--- src/rtl/div_q_pkg.sv ---
// div_q_pkg: shared constants and types for the divider job queue.
//   - seq_divider register offsets (the bus this block masters)
//   - host-side register offsets of div_job_queue
//   - STATUS bit positions
//   - engine FSM state encoding and the per-state divider bus drive
package div_q_pkg;

  // seq_divider register offsets
  localparam logic [7:0] DIV_INFO = 8'h00;
  localparam logic [7:0] DIV_END  = 8'h04;
  localparam logic [7:0] DIV_SOR  = 8'h08;
  localparam logic [7:0] DIV_QUO  = 8'h0C;
  localparam logic [7:0] DIV_REM  = 8'h10;

  // div_job_queue host register offsets
  localparam logic [7:0] REG_STATUS  = 8'h00;
  localparam logic [7:0] REG_JOB_END = 8'h04;
  localparam logic [7:0] REG_JOB_SOR = 8'h08;
  localparam logic [7:0] REG_RES_QUO = 8'h0C;
  localparam logic [7:0] REG_RES_REM = 8'h10;
  localparam logic [7:0] REG_RES_POP = 8'h14;
  localparam logic [7:0] REG_CTRL    = 8'h18;

  // STATUS bit positions
  localparam int ST_ACTIVE      = 0;
  localparam int ST_JOB_FULL    = 1;
  localparam int ST_RES_VALID   = 2;
  localparam int ST_JOB_OVF     = 3;
  localparam int ST_TIMEOUT     = 4;
  localparam int ST_JOB_CNT_LSB = 8;
  localparam int ST_RES_CNT_LSB = 12;

  typedef enum logic [2:0] {
    S_SYNC,
    S_IDLE,
    S_WR_END,
    S_WR_SOR,
    S_POLL,
    S_RD_QUO,
    S_RD_REM,
    S_PUSH
  } eng_state_t;

  typedef struct packed {
    logic [7:0]  address;
    logic [31:0] write_data;
    logic        we;
    logic        re;
  } div_bus_t;

  // Divider bus values to present while sitting in state st.
  // job_head is the job FIFO head: {dividend, divisor}.
  function automatic div_bus_t bus_for_state(input eng_state_t st, input logic [63:0] job_head);
    div_bus_t b;
    b.address    = DIV_INFO;
    b.write_data = '0;
    b.we         = 1'b0;
    b.re         = 1'b0;
    case (st)
      S_SYNC, S_POLL: b.re = 1'b1;
      S_WR_END: begin
        b.address    = DIV_END;
        b.write_data = job_head[63:32];
        b.we         = 1'b1;
      end
      S_WR_SOR: begin
        b.address    = DIV_SOR;
        b.write_data = job_head[31:0];
        b.we         = 1'b1;
      end
      S_RD_QUO: begin
        b.address = DIV_QUO;
        b.re      = 1'b1;
      end
      S_RD_REM: begin
        b.address = DIV_REM;
        b.re      = 1'b1;
      end
      default: ;
    endcase
    return b;
  endfunction

endpackage

--- src/rtl/div_job_queue_if.sv ---
// div_job_queue_if: 8-bit-offset register bus shared by the host port and
// the seq_divider port.
//   address    : register offset        (master -> slave)
//   write_data : write data             (master -> slave)
//   we / re    : write / read strobes   (master -> slave)
//   read_data  : read data, combinational from address (slave -> master)
interface div_job_queue_if;
  logic [7:0]  address;
  logic [31:0] write_data;
  logic [31:0] read_data;
  logic        we;
  logic        re;

  modport master (
    output address,
    output write_data,
    output we,
    output re,
    input  read_data
  );

  modport slave (
    input  address,
    input  write_data,
    input  we,
    input  re,
    output read_data
  );
endinterface

--- src/rtl/sync_fifo.sv ---
// sync_fifo: single-clock FIFO with show-ahead head output.
//   clk, rst : clock, synchronous active-high reset
//   push/din : write din when not full (dropped when full or flushing)
//   pop      : discard head when not empty (ignored when empty or flushing)
//   flush    : empty the FIFO; wins over push/pop in the same cycle
//   head     : current head entry (stale data when empty)
//   full/empty/count : derived from the registered occupancy
module sync_fifo #(
  parameter int WIDTH = 64,
  parameter int DEPTH = 4
) (
  input  logic                     clk,
  input  logic                     rst,
  input  logic                     push,
  input  logic                     pop,
  input  logic                     flush,
  input  logic [WIDTH-1:0]         din,
  output logic [WIDTH-1:0]         head,
  output logic                     full,
  output logic                     empty,
  output logic [$clog2(DEPTH):0]   count
);
  localparam int AW = $clog2(DEPTH);
  localparam logic [AW:0] FULL_COUNT = DEPTH[AW:0];

  logic [WIDTH-1:0] mem [DEPTH];
  logic [AW-1:0]    wr_ptr_reg;
  logic [AW-1:0]    rd_ptr_reg;
  logic [AW:0]      count_reg;
  logic             push_ok;
  logic             pop_ok;

  assign full    = (count_reg == FULL_COUNT);
  assign empty   = (count_reg == '0);
  assign count   = count_reg;
  assign head    = mem[rd_ptr_reg];
  // Full/empty come from the registered count, so a push while full is
  // dropped even if a pop happens in the same cycle.
  assign push_ok = push && !full && !flush;
  assign pop_ok  = pop && !empty && !flush;

  always_ff @(posedge clk) begin
    if (rst || flush) begin
      wr_ptr_reg <= '0;
      rd_ptr_reg <= '0;
      count_reg  <= '0;
    end else begin
      if (push_ok) wr_ptr_reg <= wr_ptr_reg + 1'b1;
      if (pop_ok)  rd_ptr_reg <= rd_ptr_reg + 1'b1;
      case ({push_ok, pop_ok})
        2'b10:   count_reg <= count_reg + 1'b1;
        2'b01:   count_reg <= count_reg - 1'b1;
        default: ;
      endcase
    end
  end

  // Storage is not reset; occupancy alone decides what is valid.
  always_ff @(posedge clk) begin
    if (push_ok) mem[wr_ptr_reg] <= din;
  end

endmodule

--- src/rtl/div_job_queue.sv ---
// div_job_queue: job/result queueing front end for seq_divider.
//   clk, rst : clock, synchronous active-high reset
//   host     : slave register bus (STATUS, JOB_END, JOB_SOR, RES_QUO,
//              RES_REM, RES_POP, CTRL); read_data is combinational
//   div      : master register bus driving seq_divider
// The host stages a dividend, then pushes {dividend, divisor} with a JOB_SOR
// write. The engine FSM feeds each job to the divider (END, SOR, poll INFO,
// read QUO, REM) and queues {quotient, remainder} in the result FIFO.
module div_job_queue #(
  parameter int DEPTH      = 4,
  parameter int POLL_LIMIT = 48
) (
  input  logic            clk,
  input  logic            rst,
  div_job_queue_if.slave  host,
  div_job_queue_if.master div
);
  import div_q_pkg::*;

  localparam int CW  = $clog2(DEPTH) + 1;
  localparam int PCW = $clog2(POLL_LIMIT + 1);
  localparam logic [PCW-1:0] POLL_LAST = PCW'(POLL_LIMIT - 1);

  // Host-side state
  logic [31:0] end_stage_reg;
  logic        job_ovf_reg;
  logic        timeout_reg;

  // Engine state
  eng_state_t     state_reg;
  logic [PCW-1:0] poll_cnt_reg;
  logic [31:0]    quo_reg;
  logic [31:0]    rem_reg;
  logic           discard_reg;
  div_bus_t       bus_reg;

  // FIFO views
  logic [63:0]   job_head, res_head;
  logic          job_full, job_empty, res_full, res_empty;
  logic [CW-1:0] job_count, res_count;

  // Host decode
  logic stage_wr, job_push, res_pop, ctrl_wr, flush_req, clr_flags;
  assign stage_wr  = host.we && (host.address == REG_JOB_END);
  assign job_push  = host.we && (host.address == REG_JOB_SOR);
  assign res_pop   = host.we && (host.address == REG_RES_POP);
  assign ctrl_wr   = host.we && (host.address == REG_CTRL);
  assign flush_req = ctrl_wr && host.write_data[1];
  assign clr_flags = ctrl_wr && host.write_data[0];

  // Engine events
  logic busy, job_pop, res_push, timeout_hit, in_job;
  assign busy        = div.read_data[0];
  assign job_pop     = (state_reg == S_WR_SOR);
  assign res_push    = (state_reg == S_PUSH) && !discard_reg && !res_full;
  assign timeout_hit = (state_reg == S_POLL) && busy && (poll_cnt_reg == POLL_LAST);
  assign in_job      = (state_reg != S_SYNC) && (state_reg != S_IDLE);

  sync_fifo #(.WIDTH(64), .DEPTH(DEPTH)) u_job_fifo (
    .clk   (clk),
    .rst   (rst),
    .push  (job_push),
    .pop   (job_pop),
    .flush (flush_req),
    .din   ({end_stage_reg, host.write_data}),
    .head  (job_head),
    .full  (job_full),
    .empty (job_empty),
    .count (job_count)
  );

  sync_fifo #(.WIDTH(64), .DEPTH(DEPTH)) u_res_fifo (
    .clk   (clk),
    .rst   (rst),
    .push  (res_push),
    .pop   (res_pop),
    .flush (flush_req),
    .din   ({quo_reg, rem_reg}),
    .head  (res_head),
    .full  (res_full),
    .empty (res_empty),
    .count (res_count)
  );

  // Staged dividend and sticky flags. A set in the same cycle as a clear
  // wins, so an event is never lost to a concurrent clear.
  always_ff @(posedge clk) begin
    if (rst) begin
      end_stage_reg <= '0;
      job_ovf_reg   <= 1'b0;
      timeout_reg   <= 1'b0;
    end else begin
      if (stage_wr) end_stage_reg <= host.write_data;
      job_ovf_reg <= (job_ovf_reg && !clr_flags) || (job_push && job_full);
      timeout_reg <= (timeout_reg && !clr_flags) || timeout_hit;
    end
  end

  // Engine FSM. Divider bus outputs are registered: every transition loads
  // the bus value belonging to the state being entered. With WR_END at
  // cycle w, POLL starts at w+2 and the result FIFO is written at the end
  // of PUSH.
  always_ff @(posedge clk) begin
    if (rst) begin
      state_reg    <= S_SYNC;
      poll_cnt_reg <= '0;
      quo_reg      <= '0;
      rem_reg      <= '0;
      discard_reg  <= 1'b0;
      bus_reg      <= bus_for_state(S_SYNC, '0);
    end else begin
      case (state_reg)
        S_SYNC: begin
          // The divider may still be busy with a job we abandoned.
          if (!busy) begin
            state_reg <= S_IDLE;
            bus_reg   <= bus_for_state(S_IDLE, job_head);
          end
        end
        S_IDLE: begin
          if (!job_empty) begin
            state_reg   <= S_WR_END;
            bus_reg     <= bus_for_state(S_WR_END, job_head);
            discard_reg <= flush_req;
          end
        end
        S_WR_END: begin
          state_reg <= S_WR_SOR;
          bus_reg   <= bus_for_state(S_WR_SOR, job_head);
        end
        S_WR_SOR: begin
          state_reg    <= S_POLL;
          poll_cnt_reg <= '0;
          bus_reg      <= bus_for_state(S_POLL, job_head);
        end
        S_POLL: begin
          if (!busy) begin
            state_reg <= S_RD_QUO;
            bus_reg   <= bus_for_state(S_RD_QUO, job_head);
          end else if (timeout_hit) begin
            state_reg <= S_SYNC;
            bus_reg   <= bus_for_state(S_SYNC, job_head);
          end else begin
            poll_cnt_reg <= poll_cnt_reg + 1'b1;
          end
        end
        S_RD_QUO: begin
          quo_reg   <= div.read_data;
          state_reg <= S_RD_REM;
          bus_reg   <= bus_for_state(S_RD_REM, job_head);
        end
        S_RD_REM: begin
          rem_reg   <= div.read_data;
          state_reg <= S_PUSH;
          bus_reg   <= bus_for_state(S_PUSH, job_head);
        end
        S_PUSH: begin
          // A flushed job's result is dropped here instead of pushed.
          if (discard_reg || !res_full) begin
            state_reg <= S_IDLE;
            bus_reg   <= bus_for_state(S_IDLE, job_head);
          end
        end
        default: begin
          state_reg <= S_SYNC;
          bus_reg   <= bus_for_state(S_SYNC, job_head);
        end
      endcase
      // A flush while a job is in flight marks its result for discard.
      if (flush_req && in_job) discard_reg <= 1'b1;
    end
  end

  assign div.address    = bus_reg.address;
  assign div.write_data = bus_reg.write_data;
  assign div.we         = bus_reg.we;
  assign div.re         = bus_reg.re;

  // Host read mux; reads have no side effects.
  always_comb begin
    host.read_data = '0;
    case (host.address)
      REG_STATUS: begin
        host.read_data[ST_ACTIVE]               = (state_reg != S_IDLE);
        host.read_data[ST_JOB_FULL]             = job_full;
        host.read_data[ST_RES_VALID]            = !res_empty;
        host.read_data[ST_JOB_OVF]              = job_ovf_reg;
        host.read_data[ST_TIMEOUT]              = timeout_reg;
        host.read_data[ST_JOB_CNT_LSB +: 4]     = 4'(job_count);
        host.read_data[ST_RES_CNT_LSB +: 4]     = 4'(res_count);
      end
      REG_JOB_END: host.read_data = end_stage_reg;
      REG_RES_QUO: host.read_data = res_empty ? 32'h0 : res_head[63:32];
      REG_RES_REM: host.read_data = res_empty ? 32'h0 : res_head[31:0];
      default: ;
    endcase
  end

  logic unused_re;
  assign unused_re = host.re;

endmodule

--- src/flat_wrapper.sv ---
// flat-port wrapper written by rule: the top's interface ports become plain ports
module div_job_queue_flat import div_q_pkg::*;
#(
  parameter int DEPTH      = 4,
  parameter int POLL_LIMIT = 48
)
  (clk, rst, host_address, host_write_data, host_we, host_re, host_read_data, div_address, div_write_data, div_we, div_re, div_read_data);
  div_job_queue_if host_i ();
  div_job_queue_if div_i ();
  input  logic clk;
  input  logic rst;
  input wire logic [$bits(host_i.address)-1:0] host_address;
  input wire logic [$bits(host_i.write_data)-1:0] host_write_data;
  input wire logic [$bits(host_i.we)-1:0] host_we;
  input wire logic [$bits(host_i.re)-1:0] host_re;
  output wire logic [$bits(host_i.read_data)-1:0] host_read_data;
  output wire logic [$bits(div_i.address)-1:0] div_address;
  output wire logic [$bits(div_i.write_data)-1:0] div_write_data;
  output wire logic [$bits(div_i.we)-1:0] div_we;
  output wire logic [$bits(div_i.re)-1:0] div_re;
  input wire logic [$bits(div_i.read_data)-1:0] div_read_data;
  assign host_i.address = host_address;
  assign host_i.write_data = host_write_data;
  assign host_i.we = host_we;
  assign host_i.re = host_re;
  assign host_read_data = host_i.read_data;
  assign div_address = div_i.address;
  assign div_write_data = div_i.write_data;
  assign div_we = div_i.we;
  assign div_re = div_i.re;
  assign div_i.read_data = div_read_data;
  div_job_queue #(.DEPTH(DEPTH), .POLL_LIMIT(POLL_LIMIT)) u_core (.clk(clk), .rst(rst), .host(host_i), .div(div_i));
endmodule
--- config.mk ---
export PLATFORM = ihp-sg13g2
export DESIGN_NAME = div_job_queue_flat
export DESIGN_NICKNAME = d
export VERILOG_FILES = /design/src/rtl/div_q_pkg.sv /design/src/rtl/div_job_queue_if.sv /design/src/rtl/sync_fifo.sv /design/src/rtl/div_job_queue.sv /design/src/flat_wrapper.sv
export SDC_FILE = /design/constraint.sdc
export NUM_CORES = 1
export LEC_CHECK = 0
export BUFFER_PORTS_ARGS = -buffer_cell sg13g2_buf_4
export CORE_MARGIN = 20
export CORE_UTILIZATION = 59
export CTS_BUF_LIST = sg13g2_buf_16
export DETAILED_ROUTE_END_ITERATION = 7
export PLACE_DENSITY = 0.8
export REMOVE_ABC_BUFFERS = 1
export SLEW_MARGIN = 40
export SYNTH_ARGS = -nofsm -noshare
export SYNTH_HDL_FRONTEND = slang
export SYNTH_SLANG_ARGS = --single-unit
--- constraint.sdc ---
create_clock -name clk -period 2.3 [get_ports clk]
set_clock_uncertainty 0.15 [all_clocks]
set_input_delay 0.46 -clock clk [delete_from_list [all_inputs] [get_ports clk]]
set_output_delay 0.46 -clock clk [all_outputs]
set_load 0.05 [all_outputs]
==> results of run 1 <==
metal layers:
| metal | vias to the layer above | routed length [microns] |
|---|---|---|
| Metal1 | 10200 | - |
| Metal4 | 2 | 1990 |
| Metal3 | 332 | 45700 |
| Metal2 | 9107 | 56000 |
| Metal5 | - | 10 |
per-stage QoR:
stage | power (W) | setup slack (ns) | area, sq um
after floorplan | 0.0183 | -1.62 | 58800
after global placement | 0.0193 | -0.0147 | 63600
after detailed placement | 0.0194 | -0.0244 | 63600
after CTS | 0.0300 | 0.00481 | 68800
after global routing | 0.0307 | -0.0255 | 68900
final | 0.0300 | 0.0639 | 68900
synth_stat cells (17+ instances only):
cell / instances / area [sq um]
buf_2: 41 / 372
a21oi_1: 144 / 1310
a22oi_1: 67 / 727
buf_8: 39 / 920
nand3_1: 19 / 172
dfrbpq_1: 675 / 33100
nor3_1: 45 / 408
inv_1: 18 / 98.0
and3_1: 40 / 508
buf_1: 161 / 1170
nor2_1: 31 / 225
o21ai_1: 17 / 154
nand2_1: 276 / 2000
mux4_1: 128 / 4880
buf_4: 81 / 1180
mux2_1: 518 / 9400
final cells by class:
cell class / instances / area (sq um) / share of cell area (%)
timing repair buffer: 423 / 4900 / 7.11
sequential: 675 / 33100 / 48.0
clock buffer: 114 / 5170 / 7.50
tie: 680 / 4940 / 7.16
multi-input combinational: 1357 / 20700 / 30.1
inverter: 18 / 98.0 / 0.142
timing repair:
action                                  CTS  global route
endpoints found under the setup margin   30            27
cloned                                    0             0
pin swaps                                 1             3
gates resized for setup                   7            16
setup buffers                             1             7
how the worst max path moves through the flow:
stage	from	endpoint	depth (start not counted)
detailed placement	host_address[5]	host_read_data[31]	8
CTS	flip-flop	host_read_data[9]	6
finish	host_address[5]	host_read_data[24]	9
floorplan	host_we	u_core.u_res_fifo.mem[1][0]	5
global route	u_core.state_reg[2]	host_read_data[0]	7
global placement	host_address[5]	host_read_data[31]	8
kinds of logic after synthesis:
group	share of synthesized area, %
buffers and inverters	7.51
XOR/XNOR	0.200
multiplexers	24.7
other	0.0250
flip-flops	56.8
AO/OA/AOI/OAI	4.05
AND/OR/NAND/NOR	6.68
power by group through the flow:
stage / Combinational [W] / Sequential (W) / Clock (W)
2_1_floorplan: 0.00106 / 0.0172 / 0
3_3_place_gp: 0.00247 / 0.0168 / 0
3_5_place_dp: 0.00251 / 0.0169 / 0
4_1_cts: 0.00253 / 0.0167 / 0.0107
5_1_grt: 0.00277 / 0.0168 / 0.0112
6_report: 0.00255 / 0.0167 / 0.0107
critical path: cells and delay by family:
family / cells / cell delay [ns]
AO/OA/AOI/OAI: 1 / 0.08
buffers and inverters: 5 / 0.57
AND/OR/NAND/NOR: 3 / 0.52
==> out/summary.txt, run 1 <==
Combinational Power Share = 8.5%
reg2reg start = u_core.state_reg[2]
CTS tree = done
first-pass GRT wire length = 157000 microns
clock group share of total power = 35.7%
total track usage = 10.6%
Inserted Clock Buffers = 102
sequential fraction of design power = 55.8%
reg2reg setup slack = 0.41 ns
Crit Path Class = input pin to primary output
Largest regs = u_core.u_job_fifo.mem (256), u_core.u_res_fifo.mem (256)
Worst-path clk slew = 0.02 ns
Fin Setup TNS = 0 ns
Metal2 global-route usage = 26.4%
violated checks = fanout limit
sw frac = 17.8%
final setup fails = 0
DRT iter0 DRCs = 902
largest net degree at the start of global routing = 17
routing usage on Metal4 = 0.0435%
final design utilization = 70.9%
total gr overflow = 0
average instance area after synthesis = 24.4 sq um
Max-Cap Viols = 0
Slew headroom = 81.7%
Critical Path Fanout Max = 8
P_sw = 0.00533 W
GP Congestion = 0.522
initial core utilization = 59.9%
Most used DFF post-synth = dfrbpq_1
Top Usage Layer GRT = Metal2
Worst Setup Start Kind = input pin
Seq cells post-synth = 675
ANT nets after route = 0
leak pwr = 2290 nW
final worst path period need = 2.24 ns
Worst Hold Path Cells = 3
period utilisation layout = 97.2%
fraction of layout cells with a size suffix above 1 = 12.4%
mapped cell area = 58200 sq um
hpwl dp = 77700 microns
clk root buf = buf_16
commonest cells after routing, fill and taps aside = tiehi (675), dfrbpq_1 (673), mux2_1 (518)
internal power = 0.0247 W
Nets = 3333
most common cell after layout, fill and taps aside = tiehi
PortBufs = 143
PwrDens = 435 nW/um^2
Core Region = 97200 sq um
Placed Cells = 3145
total wire length = 104000 microns
final hold slack = 0.138 ns
CTS Sinks = 675
n_diodes = 0
row cnt = 82
via count = 19600
max-fanout violation count = 1
Final Hold Vio Count = 0
Die Y = 354 microns
DR pass1 iterations = 5
worst reg-to-reg path cell count = 9
CP arrival = 1.63 ns
Remaining DRCs = 0
n_taps = 0
fmax = 0.447 GHz
synthesized instance count = 2388
Metal3 GRT Util = 17.0%
Bufs on Longest Clock Path = 3
initial antenna violation count = 0
number of global-route vias before repair = 21100
R2R Path End = u_core.u_res_fifo.mem[1][36]
Slowest cell on crit path = or4_2
Unique masters post-synth = 38
IO Count = 150
sequential area share after synthesis = 56.8%
Hold-fix buffers, CTS = 0
fin cells = 3267
Worst VDD drop = 8.07 mV
Ys Warns = 1
critical path's largest stage delay = 0.25 ns
per-cell routed wire length = 31.8 microns
crit-path cells = buf_4, or4_2, nor4_1, buf_4, buf_8, buf_8, a22oi_1, nand2_1, buf_4
CP endpoint kind = primary output
Area Overhead vs Synth = 18.5%
Worst Hold Class = input pin to flip-flop
CP required = 1.69 ns
Hold EP = u_core.rem_reg[17]
status = finished with violations
max-slew violation count = 0
Die Wd = 354 microns
most used cell, CP = buf_4
Hold Startpoint = div_read_data[17]
Worst-Margin Slew = 0.460 ns
htree depth = 4
filler instances = 3882
Die ar. = 125000 sq um
Via density = 6.01
latest clock arrival within the worst-skew pair = 0.35 ns
Note: power is estimated with default switching activity, not from simulation.
==> inputs of run 2 (changes only) <==
- PLACE_DENSITY: 0.8 -> 0.86
==> run 2 against run 1 <==
Against the previous run:
- the flow still finishes with violations (fanout limit)
- routed wire length increased by 2.2%
- worst hold slack got worse by 0.0066 ns
- sequential power is essentially flat
- die area is the same
- sequential cell count unchanged
- cell count increased by 0.24%
- combinational power rose by 2%
- critical path type is now flip-flop to primary output
==> out/summary.txt, run 2 (synthesis results as in run 1) <==
Die Wd = 354 microns
max-slew violation count = 0
most common cell after layout, fill and taps aside = tiehi
Largest regs = u_core.u_job_fifo.mem (256), u_core.u_res_fifo.mem (256)
CP arrival = 1.63 ns
DR pass1 iterations = 5
Hold Startpoint = div_read_data[16]
Worst VDD drop = 11.3 mV
crit-path cells = buf_2, inv_1, and2_2, o21ai_1, a22oi_1, nand2_1, buf_4
Worst-path clk slew = 0.03 ns
final setup fails = 0
first-pass GRT wire length = 160000 microns
latest clock arrival within the worst-skew pair = 0.35 ns
Slowest cell on crit path = dfrbpq_1
Critical path origin = u_core.state_reg[2]
leak pwr = 2310 nW
final instance area = 69100 sq um
CTS Sinks = 675
Multi-input gate area = 20800 sq um
total wire length = 106000 microns
WL Metal3 = 46200 microns
Worst Hold Path Cells = 3
DRT iter0 DRCs = 875
IO Count = 150
final worst path period need = 2.24 ns
GP Congestion = 0.527
ANT nets after route = 0
Remaining DRCs = 0
PwrDens = 434 nW/um^2
violated checks = fanout limit
PortBufs = 143
reg2reg setup slack = 0.23 ns
sequential cell area = 33100 sq um
Metal4 wire length = 2360 microns
Core Region = 97200 sq um
n_taps = 0
final design utilization = 71.1%
Top Usage Layer GRT = Metal2
RSZ-0062 raised after global routing = yes
wl on Metal2 = 57500 microns
reg2reg start = u_core.state_reg[2]
initial core utilization = 59.9%
number of global-route vias before repair = 21200
per-cell routed wire length = 32.4 microns
Worst Hold Class = input pin to flip-flop
Die Y = 354 microns
Worst-Margin Slew = 0.522 ns
Slew headroom = 79.2%
fraction of layout cells with a size suffix above 1 = 12.6%
largest net degree at the start of global routing = 17
Via density = 6.05
R2R Path End = u_core.u_res_fifo.mem[2][50]
Inserted Clock Buffers = 102
fmax = 0.447 GHz
filler instances = 3759
commonest cells after routing, fill and taps aside = tiehi (675), dfrbpq_1 (672), mux2_1 (518)
Worst Setup Start Kind = flip-flop
worst reg-to-reg path cell count = 7
Nets = 3341
row cnt = 82
Max-Cap Viols = 0
total track usage = 10.8%
htree depth = 4
status = finished with violations
period utilisation layout = 97.2%
Die ar. = 125000 sq um
Metal2 global-route usage = 27.1%
Metal3 GRT Util = 17.1%
Final Power = 0.0300 W
Hold EP = u_core.quo_reg[16]
Bufs on Longest Clock Path = 3
CP endpoint kind = primary output
CP required = 1.69 ns
total gr overflow = 0
n_diodes = 0
routing usage on Metal4 = 0.184%
initial antenna violation count = 0
Critical Path Fanout Max = 8
clk root buf = buf_16
hpwl dp = 79600 microns
Crit Path Class = flip-flop to primary output
Final Hold Vio Count = 0
via count = 19800
Area Overhead vs Synth = 18.8%
CTS tree = done
critical path's largest stage delay = 0.23 ns
max-fanout violation count = 1
Placed Area = 63800 sq um
-- run 2: what timing repair did --
| action | CTS | global route |
|---|---|---|
| endpoints found under the setup margin | 21 | 25 |
| hold buffers | 0 | 0 |
| gates resized for setup | 6 | 18 |
| pin swaps | 0 | 4 |
| setup buffers | 0 | 9 |
-- run 2: per-stage QoR --
stage                     TNS, ns  instances  hold WS, ns  setup WS, ns
after CTS                       0       3266       0.0699       0.00403
final                           0       3275        0.131        0.0641
after floorplan           -758.74       2730        0.122         -1.62
after detailed placement    -3.69       3152        0.135       -0.0903
after global routing      -0.0395       3275       0.0373       -0.0386
after global placement     -0.184       3152        0.132       -0.0537
-- run 2: where the power goes --
part | switching (W) | internal, W | total [W]
Sequential | 0.000213 | 0.0165 | 0.0167
Combinational | 0.00159 | 0.000996 | 0.00259
Clock | 0.00353 | 0.00718 | 0.0107
Total | 0.00533 | 0.0247 | 0.0300
-- run 2: how the worst max path moves through the flow --
stage | to | depth (start not counted)
5_1_grt | host_read_data[0] | 7
3_3_place_gp | host_read_data[3] | 9
6_report | host_read_data[0] | 7
4_1_cts | host_read_data[19] | 5
3_5_place_dp | u_core.u_res_fifo.mem[3][56] | 9
2_1_floorplan | u_core.u_res_fifo.mem[1][0] | 5
-- run 2: critical path, delay by kind of cell, from the launching register on --
kind / cells / cell delay [ns]
AOI/OAI and AO/OA: 2 / 0.32
buffers and inverters: 3 / 0.42
DFF: 1 / 0.23
and+or+nand+nor: 2 / 0.31
-- run 2: routing by layer --
metal   share of wire [%]  vias to the layer above
Metal5              0.014                        -
Metal4                2.2                        5
Metal3                 44                      432
Metal2                 54                     9201
Metal1                  -                    10200
-- run 2: layout make-up --
cell class                 instances  area share, %
tie                              680           7.14
inverter                          18          0.142
sequential                       675           47.8
multi-input combinational       1357           30.0
clock buffer                     114           7.48
timing repair buffer             431           7.34
